[src/rtl/bus_bridge_pkg.sv]
// Shared encodings and address map for the memory-stage bus bridge.
// Store/load encodings are also consumed by the CPU decoder.
package bridge_pkg;

    typedef enum logic [1:0] {
        ST_NONE = 2'd0,
        ST_SB   = 2'd1,
        ST_SH   = 2'd2,
        ST_SW   = 2'd3
    } store_t;

    typedef enum logic [2:0] {
        LD_NONE = 3'd0,
        LD_LB   = 3'd1,
        LD_LBU  = 3'd2,
        LD_LH   = 3'd3,
        LD_LHU  = 3'd4,
        LD_LW   = 3'd5
    } load_t;

    typedef enum logic [2:0] {
        SEL_NONE  = 3'd0,
        SEL_DM    = 3'd1,
        SEL_TIMER = 3'd2,
        SEL_TUBE  = 3'd3,
        SEL_SW    = 3'd4,
        SEL_LED   = 3'd5
    } sel_t;

    localparam logic [31:0] DM_TOP     = 32'h0000_2FFF;
    localparam logic [31:0] TIMER_BASE = 32'h0000_7F00;
    localparam logic [31:0] TIMER_SIZE = 32'd12;
    localparam logic [31:0] TUBE_BASE  = 32'h0000_7F50;
    localparam logic [31:0] TUBE_SIZE  = 32'd8;
    localparam logic [31:0] SW_BASE    = 32'h0000_7F60;
    localparam logic [31:0] SW_SIZE    = 32'd8;
    localparam logic [31:0] LED_BASE   = 32'h0000_7F70;
    localparam logic [31:0] LED_SIZE   = 32'd4;

    function automatic logic in_window(input logic [31:0] addr,
                                       input logic [31:0] base,
                                       input logic [31:0] size);
        return (addr >= base) && (addr < base + size);
    endfunction

endpackage

[src/rtl/bus_bridge_if.sv]
// Memory-stage bus between the CPU, the bridge and the memory-mapped devices.
interface bus_bridge_if;
    logic        m_valid;
    logic [31:0] m_addr;
    logic [31:0] m_wdata;
    logic [1:0]  m_store;
    logic [2:0]  m_load;
    logic        exc_adel;
    logic        exc_ades;
    logic [31:0] dev_addr;
    logic [31:0] dev_wdata;
    logic [3:0]  dm_byteen;
    logic [3:0]  timer_byteen;
    logic [3:0]  tube_byteen;
    logic [3:0]  led_byteen;
    logic [31:0] dm_rdata;
    logic [31:0] timer_rdata;
    logic [31:0] tube_rdata;
    logic [31:0] sw_rdata;
    logic [31:0] led_rdata;
    logic [31:0] w_load_data;

    modport slave (
        input  m_valid, m_addr, m_wdata, m_store, m_load,
        input  dm_rdata, timer_rdata, tube_rdata, sw_rdata, led_rdata,
        output exc_adel, exc_ades, dev_addr, dev_wdata,
        output dm_byteen, timer_byteen, tube_byteen, led_byteen,
        output w_load_data
    );

    modport master (
        output m_valid, m_addr, m_wdata, m_store, m_load,
        output dm_rdata, timer_rdata, tube_rdata, sw_rdata, led_rdata,
        input  exc_adel, exc_ades, dev_addr, dev_wdata,
        input  dm_byteen, timer_byteen, tube_byteen, led_byteen,
        input  w_load_data
    );
endinterface

[src/rtl/bus_bridge_load_ext.sv]
// Byte/halfword extraction and sign/zero extension of load data.
module load_ext
    import bridge_pkg::*;
(
    input  load_t       load_i,
    input  logic [1:0]  addr_lo_i,
    input  logic [31:0] raw_i,
    output logic [31:0] data_o
);

    logic [7:0]  byte_sel;
    logic [15:0] half_sel;

    always_comb begin
        case (addr_lo_i)
            2'd0:    byte_sel = raw_i[7:0];
            2'd1:    byte_sel = raw_i[15:8];
            2'd2:    byte_sel = raw_i[23:16];
            default: byte_sel = raw_i[31:24];
        endcase
        half_sel = addr_lo_i[1] ? raw_i[31:16] : raw_i[15:0];

        data_o = '0;
        case (load_i)
            LD_LB:   data_o = {{24{byte_sel[7]}}, byte_sel};
            LD_LBU:  data_o = {24'd0, byte_sel};
            LD_LH:   data_o = {{16{half_sel[15]}}, half_sel};
            LD_LHU:  data_o = {16'd0, half_sel};
            LD_LW:   data_o = raw_i;
            default: data_o = '0;
        endcase
    end

endmodule

[src/rtl/bus_bridge.sv]
// Address decode, store lane steering, address-error detection and a
// one-cycle registered read return for the memory-mapped devices.
module bus_bridge
    import bridge_pkg::*;
(
    input logic       clk,
    input logic       rst_n,
    bus_bridge_if.slave bus
);

    store_t      st;
    load_t       ld;
    sel_t        sel;
    logic [3:0]  lane_en;
    logic        mis_st;
    logic        mis_ld;
    logic        timer_cnt;
    logic        ades;
    logic        adel;
    logic        en_ok;
    logic [31:0] io_rdata;
    logic [31:0] raw;

    sel_t        sel_q, sel_d;
    load_t       load_q, load_d;
    logic [1:0]  addr_lo_q, addr_lo_d;
    logic [31:0] io_rdata_q, io_rdata_d;

    assign st = store_t'(bus.m_store);
    assign ld = load_t'(bus.m_load);

    always_comb begin
        sel = SEL_NONE;
        if (bus.m_addr <= DM_TOP)                              sel = SEL_DM;
        else if (in_window(bus.m_addr, TIMER_BASE, TIMER_SIZE)) sel = SEL_TIMER;
        else if (in_window(bus.m_addr, TUBE_BASE, TUBE_SIZE))   sel = SEL_TUBE;
        else if (in_window(bus.m_addr, SW_BASE, SW_SIZE))       sel = SEL_SW;
        else if (in_window(bus.m_addr, LED_BASE, LED_SIZE))     sel = SEL_LED;
    end

    always_comb begin
        lane_en       = 4'b0000;
        bus.dev_wdata = bus.m_wdata;
        case (st)
            ST_SB: begin
                bus.dev_wdata = {4{bus.m_wdata[7:0]}};
                lane_en       = 4'b0001 << bus.m_addr[1:0];
            end
            ST_SH: begin
                bus.dev_wdata = {2{bus.m_wdata[15:0]}};
                lane_en       = bus.m_addr[1] ? 4'b1100 : 4'b0011;
            end
            ST_SW:   lane_en = 4'b1111;
            default: lane_en = 4'b0000;
        endcase
    end

    assign mis_st = ((st == ST_SH) && bus.m_addr[0]) ||
                    ((st == ST_SW) && (bus.m_addr[1:0] != 2'b00));
    assign mis_ld = (((ld == LD_LH) || (ld == LD_LHU)) && bus.m_addr[0]) ||
                    ((ld == LD_LW) && (bus.m_addr[1:0] != 2'b00));
    // Timer offset 8 is the free-running count; it is read-only.
    assign timer_cnt = (sel == SEL_TIMER) && (bus.m_addr[3:2] == 2'b10);

    assign ades = bus.m_valid && (st != ST_NONE) &&
                  (mis_st || (sel == SEL_NONE) || (sel == SEL_SW) || timer_cnt ||
                   (((sel == SEL_TIMER) || (sel == SEL_TUBE)) && (st != ST_SW)));
    assign adel = bus.m_valid && (ld != LD_NONE) && !ades &&
                  (mis_ld || (sel == SEL_NONE) ||
                   (((sel == SEL_TIMER) || (sel == SEL_TUBE)) && (ld != LD_LW)));

    assign bus.exc_ades = ades;
    assign bus.exc_adel = adel;
    assign bus.dev_addr = bus.m_addr;

    // Byte enables are held off during reset so devices cannot be written.
    assign en_ok            = rst_n && bus.m_valid && !ades;
    assign bus.dm_byteen    = (en_ok && (sel == SEL_DM))    ? lane_en : 4'b0000;
    assign bus.timer_byteen = (en_ok && (sel == SEL_TIMER)) ? lane_en : 4'b0000;
    assign bus.tube_byteen  = (en_ok && (sel == SEL_TUBE))  ? lane_en : 4'b0000;
    assign bus.led_byteen   = (en_ok && (sel == SEL_LED))   ? lane_en : 4'b0000;

    always_comb begin
        case (sel)
            SEL_TIMER: io_rdata = bus.timer_rdata;
            SEL_TUBE:  io_rdata = bus.tube_rdata;
            SEL_SW:    io_rdata = bus.sw_rdata;
            SEL_LED:   io_rdata = bus.led_rdata;
            default:   io_rdata = 32'd0;
        endcase
    end

    assign sel_d      = sel;
    assign load_d     = (bus.m_valid && !adel) ? ld : LD_NONE;
    assign addr_lo_d  = bus.m_addr[1:0];
    assign io_rdata_d = io_rdata;

    always_ff @(posedge clk or negedge rst_n) begin
        if (!rst_n) begin
            sel_q      <= SEL_NONE;
            load_q     <= LD_NONE;
            addr_lo_q  <= 2'd0;
            io_rdata_q <= 32'd0;
        end else begin
            sel_q      <= sel_d;
            load_q     <= load_d;
            addr_lo_q  <= addr_lo_d;
            io_rdata_q <= io_rdata_d;
        end
    end

    // Data memory answers one cycle late on its own port; devices were sampled.
    assign raw = (sel_q == SEL_DM) ? bus.dm_rdata : io_rdata_q;

    load_ext u_load_ext (
        .load_i    (load_q),
        .addr_lo_i (addr_lo_q),
        .raw_i     (raw),
        .data_o    (bus.w_load_data)
    );

endmodule

[src/flat_wrapper.sv]
// flat-port wrapper written by rule: the top's interface ports become plain ports
module bus_bridge_flat import bridge_pkg::*;
  (clk, rst_n, bus_m_valid, bus_m_addr, bus_m_wdata, bus_m_store, bus_m_load, bus_dm_rdata, bus_timer_rdata, bus_tube_rdata, bus_sw_rdata, bus_led_rdata, bus_exc_adel, bus_exc_ades, bus_dev_addr, bus_dev_wdata, bus_dm_byteen, bus_timer_byteen, bus_tube_byteen, bus_led_byteen, bus_w_load_data);
  bus_bridge_if bus_i ();
  input logic clk;
  input logic rst_n;
  input wire logic [$bits(bus_i.m_valid)-1:0] bus_m_valid;
  input wire logic [$bits(bus_i.m_addr)-1:0] bus_m_addr;
  input wire logic [$bits(bus_i.m_wdata)-1:0] bus_m_wdata;
  input wire logic [$bits(bus_i.m_store)-1:0] bus_m_store;
  input wire logic [$bits(bus_i.m_load)-1:0] bus_m_load;
  input wire logic [$bits(bus_i.dm_rdata)-1:0] bus_dm_rdata;
  input wire logic [$bits(bus_i.timer_rdata)-1:0] bus_timer_rdata;
  input wire logic [$bits(bus_i.tube_rdata)-1:0] bus_tube_rdata;
  input wire logic [$bits(bus_i.sw_rdata)-1:0] bus_sw_rdata;
  input wire logic [$bits(bus_i.led_rdata)-1:0] bus_led_rdata;
  output wire logic [$bits(bus_i.exc_adel)-1:0] bus_exc_adel;
  output wire logic [$bits(bus_i.exc_ades)-1:0] bus_exc_ades;
  output wire logic [$bits(bus_i.dev_addr)-1:0] bus_dev_addr;
  output wire logic [$bits(bus_i.dev_wdata)-1:0] bus_dev_wdata;
  output wire logic [$bits(bus_i.dm_byteen)-1:0] bus_dm_byteen;
  output wire logic [$bits(bus_i.timer_byteen)-1:0] bus_timer_byteen;
  output wire logic [$bits(bus_i.tube_byteen)-1:0] bus_tube_byteen;
  output wire logic [$bits(bus_i.led_byteen)-1:0] bus_led_byteen;
  output wire logic [$bits(bus_i.w_load_data)-1:0] bus_w_load_data;
  assign bus_i.m_valid = bus_m_valid;
  assign bus_i.m_addr = bus_m_addr;
  assign bus_i.m_wdata = bus_m_wdata;
  assign bus_i.m_store = bus_m_store;
  assign bus_i.m_load = bus_m_load;
  assign bus_i.dm_rdata = bus_dm_rdata;
  assign bus_i.timer_rdata = bus_timer_rdata;
  assign bus_i.tube_rdata = bus_tube_rdata;
  assign bus_i.sw_rdata = bus_sw_rdata;
  assign bus_i.led_rdata = bus_led_rdata;
  assign bus_exc_adel = bus_i.exc_adel;
  assign bus_exc_ades = bus_i.exc_ades;
  assign bus_dev_addr = bus_i.dev_addr;
  assign bus_dev_wdata = bus_i.dev_wdata;
  assign bus_dm_byteen = bus_i.dm_byteen;
  assign bus_timer_byteen = bus_i.timer_byteen;
  assign bus_tube_byteen = bus_i.tube_byteen;
  assign bus_led_byteen = bus_i.led_byteen;
  assign bus_w_load_data = bus_i.w_load_data;
  bus_bridge u_core (.clk(clk), .rst_n(rst_n), .bus(bus_i));
endmodule
[config.mk]
export PLATFORM = ihp-sg13g2
export DESIGN_NAME = bus_bridge_flat
export DESIGN_NICKNAME = d
export VERILOG_FILES = /design/src/rtl/bus_bridge_pkg.sv /design/src/rtl/bus_bridge_if.sv /design/src/rtl/bus_bridge_load_ext.sv /design/src/rtl/bus_bridge.sv /design/src/flat_wrapper.sv
export SDC_FILE = /design/constraint.sdc
export NUM_CORES = 1
export LEC_CHECK = 0
export BUFFER_PORTS_ARGS = -buffer_cell sg13g2_buf_2
export CAP_MARGIN = 20
export CORE_MARGIN = 22
export CORE_UTILIZATION = 30
export CTS_BUF_LIST = sg13g2_buf_4
export DETAILED_ROUTE_END_ITERATION = 12
export PLACE_DENSITY = 0.68
export SYNTH_ARGS = -nofsm -noshare
export SYNTH_HDL_FRONTEND = slang
export SYNTH_SLANG_ARGS = --single-unit
[constraint.sdc]
create_clock -name clk -period 2.9 [get_ports clk]
set_input_delay 0.435 -clock clk [delete_from_list [all_inputs] [get_ports clk]]
set_output_delay 0.435 -clock clk [all_outputs]
set_load 0.02 [all_outputs]
==> results of run 1 <==
worst max-delay path: stages:
cell     delay, ps
buf_2           70
nor4_1         170
nand3_1        170
nor4_1         270
and4_1         200
o21ai_1        150
nor4_1         300
buf_2          190
Yosys cell counts, drive strengths merged:
| cell | n | share of area |
|---|---|---|
| a21oi | 18 | 0.022 |
| nand4 | 3 | 0.0045 |
| nor4 | 11 | 0.019 |
| dfrbpq | 40 | 0.27 |
| or2 | 2 | 0.0025 |
| a21o | 4 | 0.0070 |
| or4 | 1 | 0.0020 |
| nand3b | 9 | 0.016 |
| nor2b | 6 | 0.0075 |
| and4 | 2 | 0.0040 |
| nand2b | 14 | 0.017 |
| nor2 | 25 | 0.025 |
| mux2 | 64 | 0.16 |
| xnor2 | 2 | 0.0040 |
| nand2 | 38 | 0.038 |
| buf | 89 | 0.10 |
| a22oi | 81 | 0.12 |
| mux4 | 9 | 0.047 |
| and2 | 6 | 0.0075 |
| inv | 20 | 0.015 |
| or3 | 2 | 0.0035 |
| nor3 | 10 | 0.013 |
| nand3 | 8 | 0.010 |
| o21ai | 64 | 0.080 |
sequential cells by signal, indices dropped and copies added (netlist names):
register,flops
u_core.addr_lo_q,2
u_core.io_rdata_q,32
u_core.load_q,3
u_core.sel_q,3
layout make-up:
| cell class | count | area [um2] |
|---|---|---|
| clock buffer | 9 | 131 |
| inverter | 20 | 109 |
| sequential | 40 | 1960 |
| fill | 1597 | 13900 |
| timing repair buffer | 404 | 3560 |
| multi-input combinational | 379 | 4450 |
final timing paths:
path,slack (ps),cells after the start,start,to
min in group asynchronous,460,1,rst_n,u_core.io_rdata_q[19]
max in group asynchronous,1680,4,rst_n,u_core.addr_lo_q[1]
hold / removal,390,1,bus_m_addr[0],u_core.addr_lo_q[0]
setup / recovery,500,8,bus_m_addr[22],bus_timer_byteen[0]
metrics by stage:
step	util	cell area, um2	setup slack (ps)	power, W
final	0.424	10200	505	0.00129
after global routing	0.424	10200	358	0.00134
after CTS	0.424	10200	498	0.00130
after detailed placement	0.418	10100	475	0.00108
after global placement	0.418	10100	622	0.00107
after floorplan	-	7270	642	0.000900
layer usage:
metal | global-route usage | vias to the layer above | part of all wire
Metal5 | 0 | - | 0
Metal4 | 0.00181 | 0 | 0.036
Metal3 | 0.141 | 129 | 0.43
Metal2 | 0.234 | 2377 | 0.53
Metal1 | - | 2593 | -
logic make-up (layout without fill, tap and decap cells):
family | after synthesis | in the layout
multiplexers | 73 | 73
AND/OR/NAND/NOR | 137 | 137
flip-flops | 40 | 40
XOR/XNOR | 2 | 2
AO/OA/AOI/OAI | 167 | 167
buffers and inverters | 109 | 433
power by group:
| part | internal [W] | switching, W | total (W) |
|---|---|---|---|
| clock network | 0.000113 | 0.000109 | 0.000223 |
| logic | 0.000165 | 0.000154 | 0.000319 |
| registers | 0.000747 | 0.00000393 | 0.000751 |
==> flow_metrics.py, run 1 <==
metrics = {
    "floorplanning": {
        "coreArea_um2": 24100,
        "placementRows": 41,
        "num_io_pins": 346,
        "die_y_um": 200,
        "initial_core_util": 0.302,
        "die-area_um2": 39900,
        "die_w_um": 200,
        "tap_cells": 0,
    },
    "setup_path": {
        "crit_type": "input pin to output pin",
        "cp-start-kind": "input pin",
        "worstPathMaxFanout": 4,
        "cp.required_ps": 2470,
        "cp-end-kind": "output pin",
        "arrival_ps": 1960,
    },
    "clocking": {
        "ctsLongestPathBuffers": 2,
        "postCtsSetupBuffers": 0,
        "htree_levels": 3,
        "cts_resized": 0,
        "root_buffer": "buf_4",
        "cts.sinks": 40,
        "numCtsBuffers": 9,
        "cts_tree": "done",
        "holdBufCountCts": 0,
        "path_clk_slew_ps": 40,
    },
    "synthesis": {
        "synth_compound_area_frac": 0.230,
        "synth.distinct_cells": 29,
        "synth.yosys.warnings": 1,
        "syn_area_um2": 7270,
        "synth_xor_area_frac": 0.00399,
        "syn_inst": 528,
        "ys_seq_area_frac": 0.270,
        "synth_mux_area_frac": 0.207,
        "ys_ff_latch": 40,
        "synth-simple-area-share": 0.170,
        "synth_fp_nets": 760,
        "synth.avg_cell_area_um2": 13.8,
        "synth_comb_area_leader": "compound AO/OA/AOI/OAI gates",
    },
    "finish": {
        "final_cell_mix": "348 x buf_2, 81 x a22oi_1, 64 x o21ai_1, 64 x mux2_1, 56 x buf_1",
        "drive_gt1_frac": 0.423,
        "fin_cells": 852,
        "layout_commonest_cell": "buf_2",
        "area_growth_pct": 40.4,
        "diodes": 0,
        "nets": 1086,
    },
    "route": {
        "drt_first_iter_violations": 232,
        "wl_um": 28700,
        "wl_metal2_um": 15300,
        "wl_per_cell_um": 33.7,
        "drc": 0,
        "ant_nets": 0,
        "vias": 5099,
        "vias_per_cell": 5.98,
        "wl_metal4_um": 1040,
        "wl_metal3_um": 12400,
        "dr.pass1.iters": 4,
    },
    "grt": {
        "track_usage": 0.0914,
        "grt_pass1_wl_um": 39700,
        "overflow": 0,
        "grt_pass1_vias": 5169,
        "antenna_found_initial": 0,
        "grt_max_degree": 9,
    },
    "sta": {
        "fin_crit_ps": 2400,
        "drv_fanout": 0,
        "holdWs_ps": 389,
        "fin_crit_sh": 0.826,
        "drv_slew": 0,
        "timing.fmax_mhz": 418,
        "hold_viol": 0,
        "slew_headroom": 0.820,
        "worst_slew_pin_slew_ps": 452,
        "rsz0062_at_grt": "false",
        "final-setup-viol-count": 0,
        "fin_tns_setup_ps": 0,
    },
    "outcome": {
        "outcome": "complete, no violations",
    },
    "power": {
        "p_leak_nw": 914,
        "power.density_nw_per_um2": 127,
        "ir_drop_v": 0.00132,
    },
    "placement": {
        "dp_hpwl_um": 25700,
        "dp_cells": 843,
        "io_buffers": 345,
        "routabilityCongestion": 0.670,
    },
    "run": {
        "max_cap_violations": 0,
    },
    "min_path": {
        "hp-class": "input pin to register",
    },
}
No activity file was read; power rests on OpenSTA's default activity.
==> inputs of run 2 (changes only) <==
==> constraint.sdc (replaced) <==
create_clock -name clk -period 2.3 [get_ports clk]
set_input_delay 0.345 -clock clk [delete_from_list [all_inputs] [get_ports clk]]
set_output_delay 0.345 -clock clk [all_outputs]
set_load 0.02 [all_outputs]
==> run 2 against run 1 <==
Non-clock buffer count grew 1; hold slack lost 99 ps; clock power is 27% higher; largest power group unchanged.
==> flow_metrics.py, run 2 (synthesis results as in run 1) <==
metrics = {
    "sta": {
        "drv_slew": 0,
        "fin_crit_sh": 0.949,
        "holdWs_ps": 290,
        "fin_tns_setup_ps": 0,
        "fin_crit_ps": 2180,
        "worst_slew_pin_slew_ps": 472,
        "slew_headroom": 0.812,
        "rsz0062_at_grt": "true",
        "hold_viol": 0,
        "timing.fmax_mhz": 458,
        "final-setup-viol-count": 0,
        "worst_slack_ps": 118,
        "drv_fanout": 0,
    },
    "power": {
        "power.density_nw_per_um2": 159,
        "pwr-share-seq": 0.580,
        "ir_drop_v": 0.00306,
        "p_leak_nw": 918,
        "combPwrFrac": 0.246,
        "p_switching_w": 0.000337,
        "p_sw_frac": 0.206,
        "clkPwrFrac": 0.173,
        "intPower_w": 0.00129,
    },
    "floorplanning": {
        "initial_core_util": 0.302,
        "tap_cells": 0,
        "die_w_um": 200,
        "die_y_um": 200,
        "die-area_um2": 39900,
        "placementRows": 41,
        "coreArea_um2": 24100,
        "num_io_pins": 346,
    },
    "finish": {
        "nFillCells": 1559,
        "top_regs": "u_core.io_rdata_q x32, u_core.load_q x3, u_core.sel_q x3",
        "largest_reg_flops": 32,
        "layout_commonest_cell": "buf_2",
        "diodes": 0,
        "final_cell_mix": "350 x buf_2, 81 x a22oi_1, 64 x o21ai_1, 64 x mux2_1, 53 x buf_1",
        "final-seq-area_um2": 1960,
        "area_growth_pct": 41.0,
        "multi_input_area_um2": 4450,
        "drive_gt1_frac": 0.427,
        "largest_register": "u_core.io_rdata_q",
        "nets": 1087,
        "design_area_um2": 10300,
        "fin_util": 0.425,
    },
    "grt": {
        "grt_max_degree": 9,
        "grt_pass1_wl_um": 38800,
        "antenna_found_initial": 0,
        "overflow": 0,
        "grtUsagemetal4": 0,
        "track_usage": 0.0896,
        "top_usage_layer": "Metal2",
        "grt_pass1_vias": 5047,
        "use_metal3": 0.140,
        "grt_use_metal2": 0.229,
    },
    "clocking": {
        "htree_levels": 3,
        "numCtsBuffers": 9,
        "postCtsSetupBuffers": 0,
        "cts_tree": "done",
        "path_clk_slew_ps": 40,
        "cts.sinks": 40,
        "cts_resized": 0,
        "ctsLongestPathBuffers": 2,
        "holdBufCountCts": 0,
        "root_buffer": "buf_4",
    },
    "placement": {
        "io_buffers": 345,
        "dp_hpwl_um": 25500,
        "place_ws_ps": 126,
        "placed_cell_area_um2": 10100,
        "routabilityCongestion": 0.668,
    },
    "setup_path": {
        "cp-end-kind": "output pin",
        "crit_type": "input pin to output pin",
        "path_common_cell": "nor4_1",
        "path_cells": "buf_2 > nor4_1 > nand3_1 > nor4_1 > and4_1 > o21ai_1 > nor4_1 > buf_2",
        "crit_slowest_cell": "nor4_1",
        "worst-path-buf-inv": 2,
        "worstPathMaxFanout": 4,
        "cp_slowest_stage_delay_ps": 300,
        "cp_top_family": "simple AND/OR/NAND/NOR gates",
        "cp-start-kind": "input pin",
        "arrival_ps": 1840,
        "cp.required_ps": 1960,
    },
    "route": {
        "drt_first_iter_violations": 292,
        "ant_nets": 0,
        "dr.pass1.iters": 5,
        "drc": 0,
        "vias_per_cell": 5.87,
        "wl_per_cell_um": 33.2,
        "wl_um": 28300,
        "vias": 5004,
    },
    "min_path": {
        "hp-class": "input pin to register",
    },
    "run": {
        "max_cap_violations": 0,
    },
    "outcome": {
        "outcome": "complete, no violations",
    },
}
==> run 2: final timing paths <==
check	cells past startpoint	slack, ps	endpoint	from
max	8	120	bus_timer_byteen[1]	bus_m_addr[22]
min	1	290	u_core.addr_lo_q[1]	bus_m_addr[1]
max in group asynchronous	3	1440	u_core.addr_lo_q[0]	rst_n
min in group asynchronous	1	380	u_core.io_rdata_q[12]	rst_n
==> run 2: power by group through the flow <==
stage | clock network, W | logic, W | registers [W]
floorplan | 0 | 0.000180 | 0.000955
global placement | 0 | 0.000397 | 0.000958
finish | 0.000283 | 0.000402 | 0.000947
detailed placement | 0 | 0.000401 | 0.000958
CTS | 0.000289 | 0.000402 | 0.000947
global route | 0.000311 | 0.000430 | 0.000946
==> run 2: cell type report <==
class | instances | share of cell area
clock buffers | 9 | 0.0127
repair buffers | 405 | 0.352
flip-flops and latches | 40 | 0.191
inverters | 20 | 0.0106
multi-input cells | 379 | 0.434
==> run 2: layer usage <==
metal	routed length, um	vias up	share of wire
Metal5	11	-	0.00039
Metal2	15500	2311	0.54
Metal3	12200	108	0.43
Metal1	-	2583	-
Metal4	647	2	0.023
==> run 2: through the flow <==
stage / std cells / total power (W)
6_report: 853 / 0.00163
5_1_grt: 853 / 0.00169
4_1_cts: 853 / 0.00164
3_5_place_dp: 844 / 0.00136
3_3_place_gp: 844 / 0.00136
2_1_floorplan: 528 / 0.00114
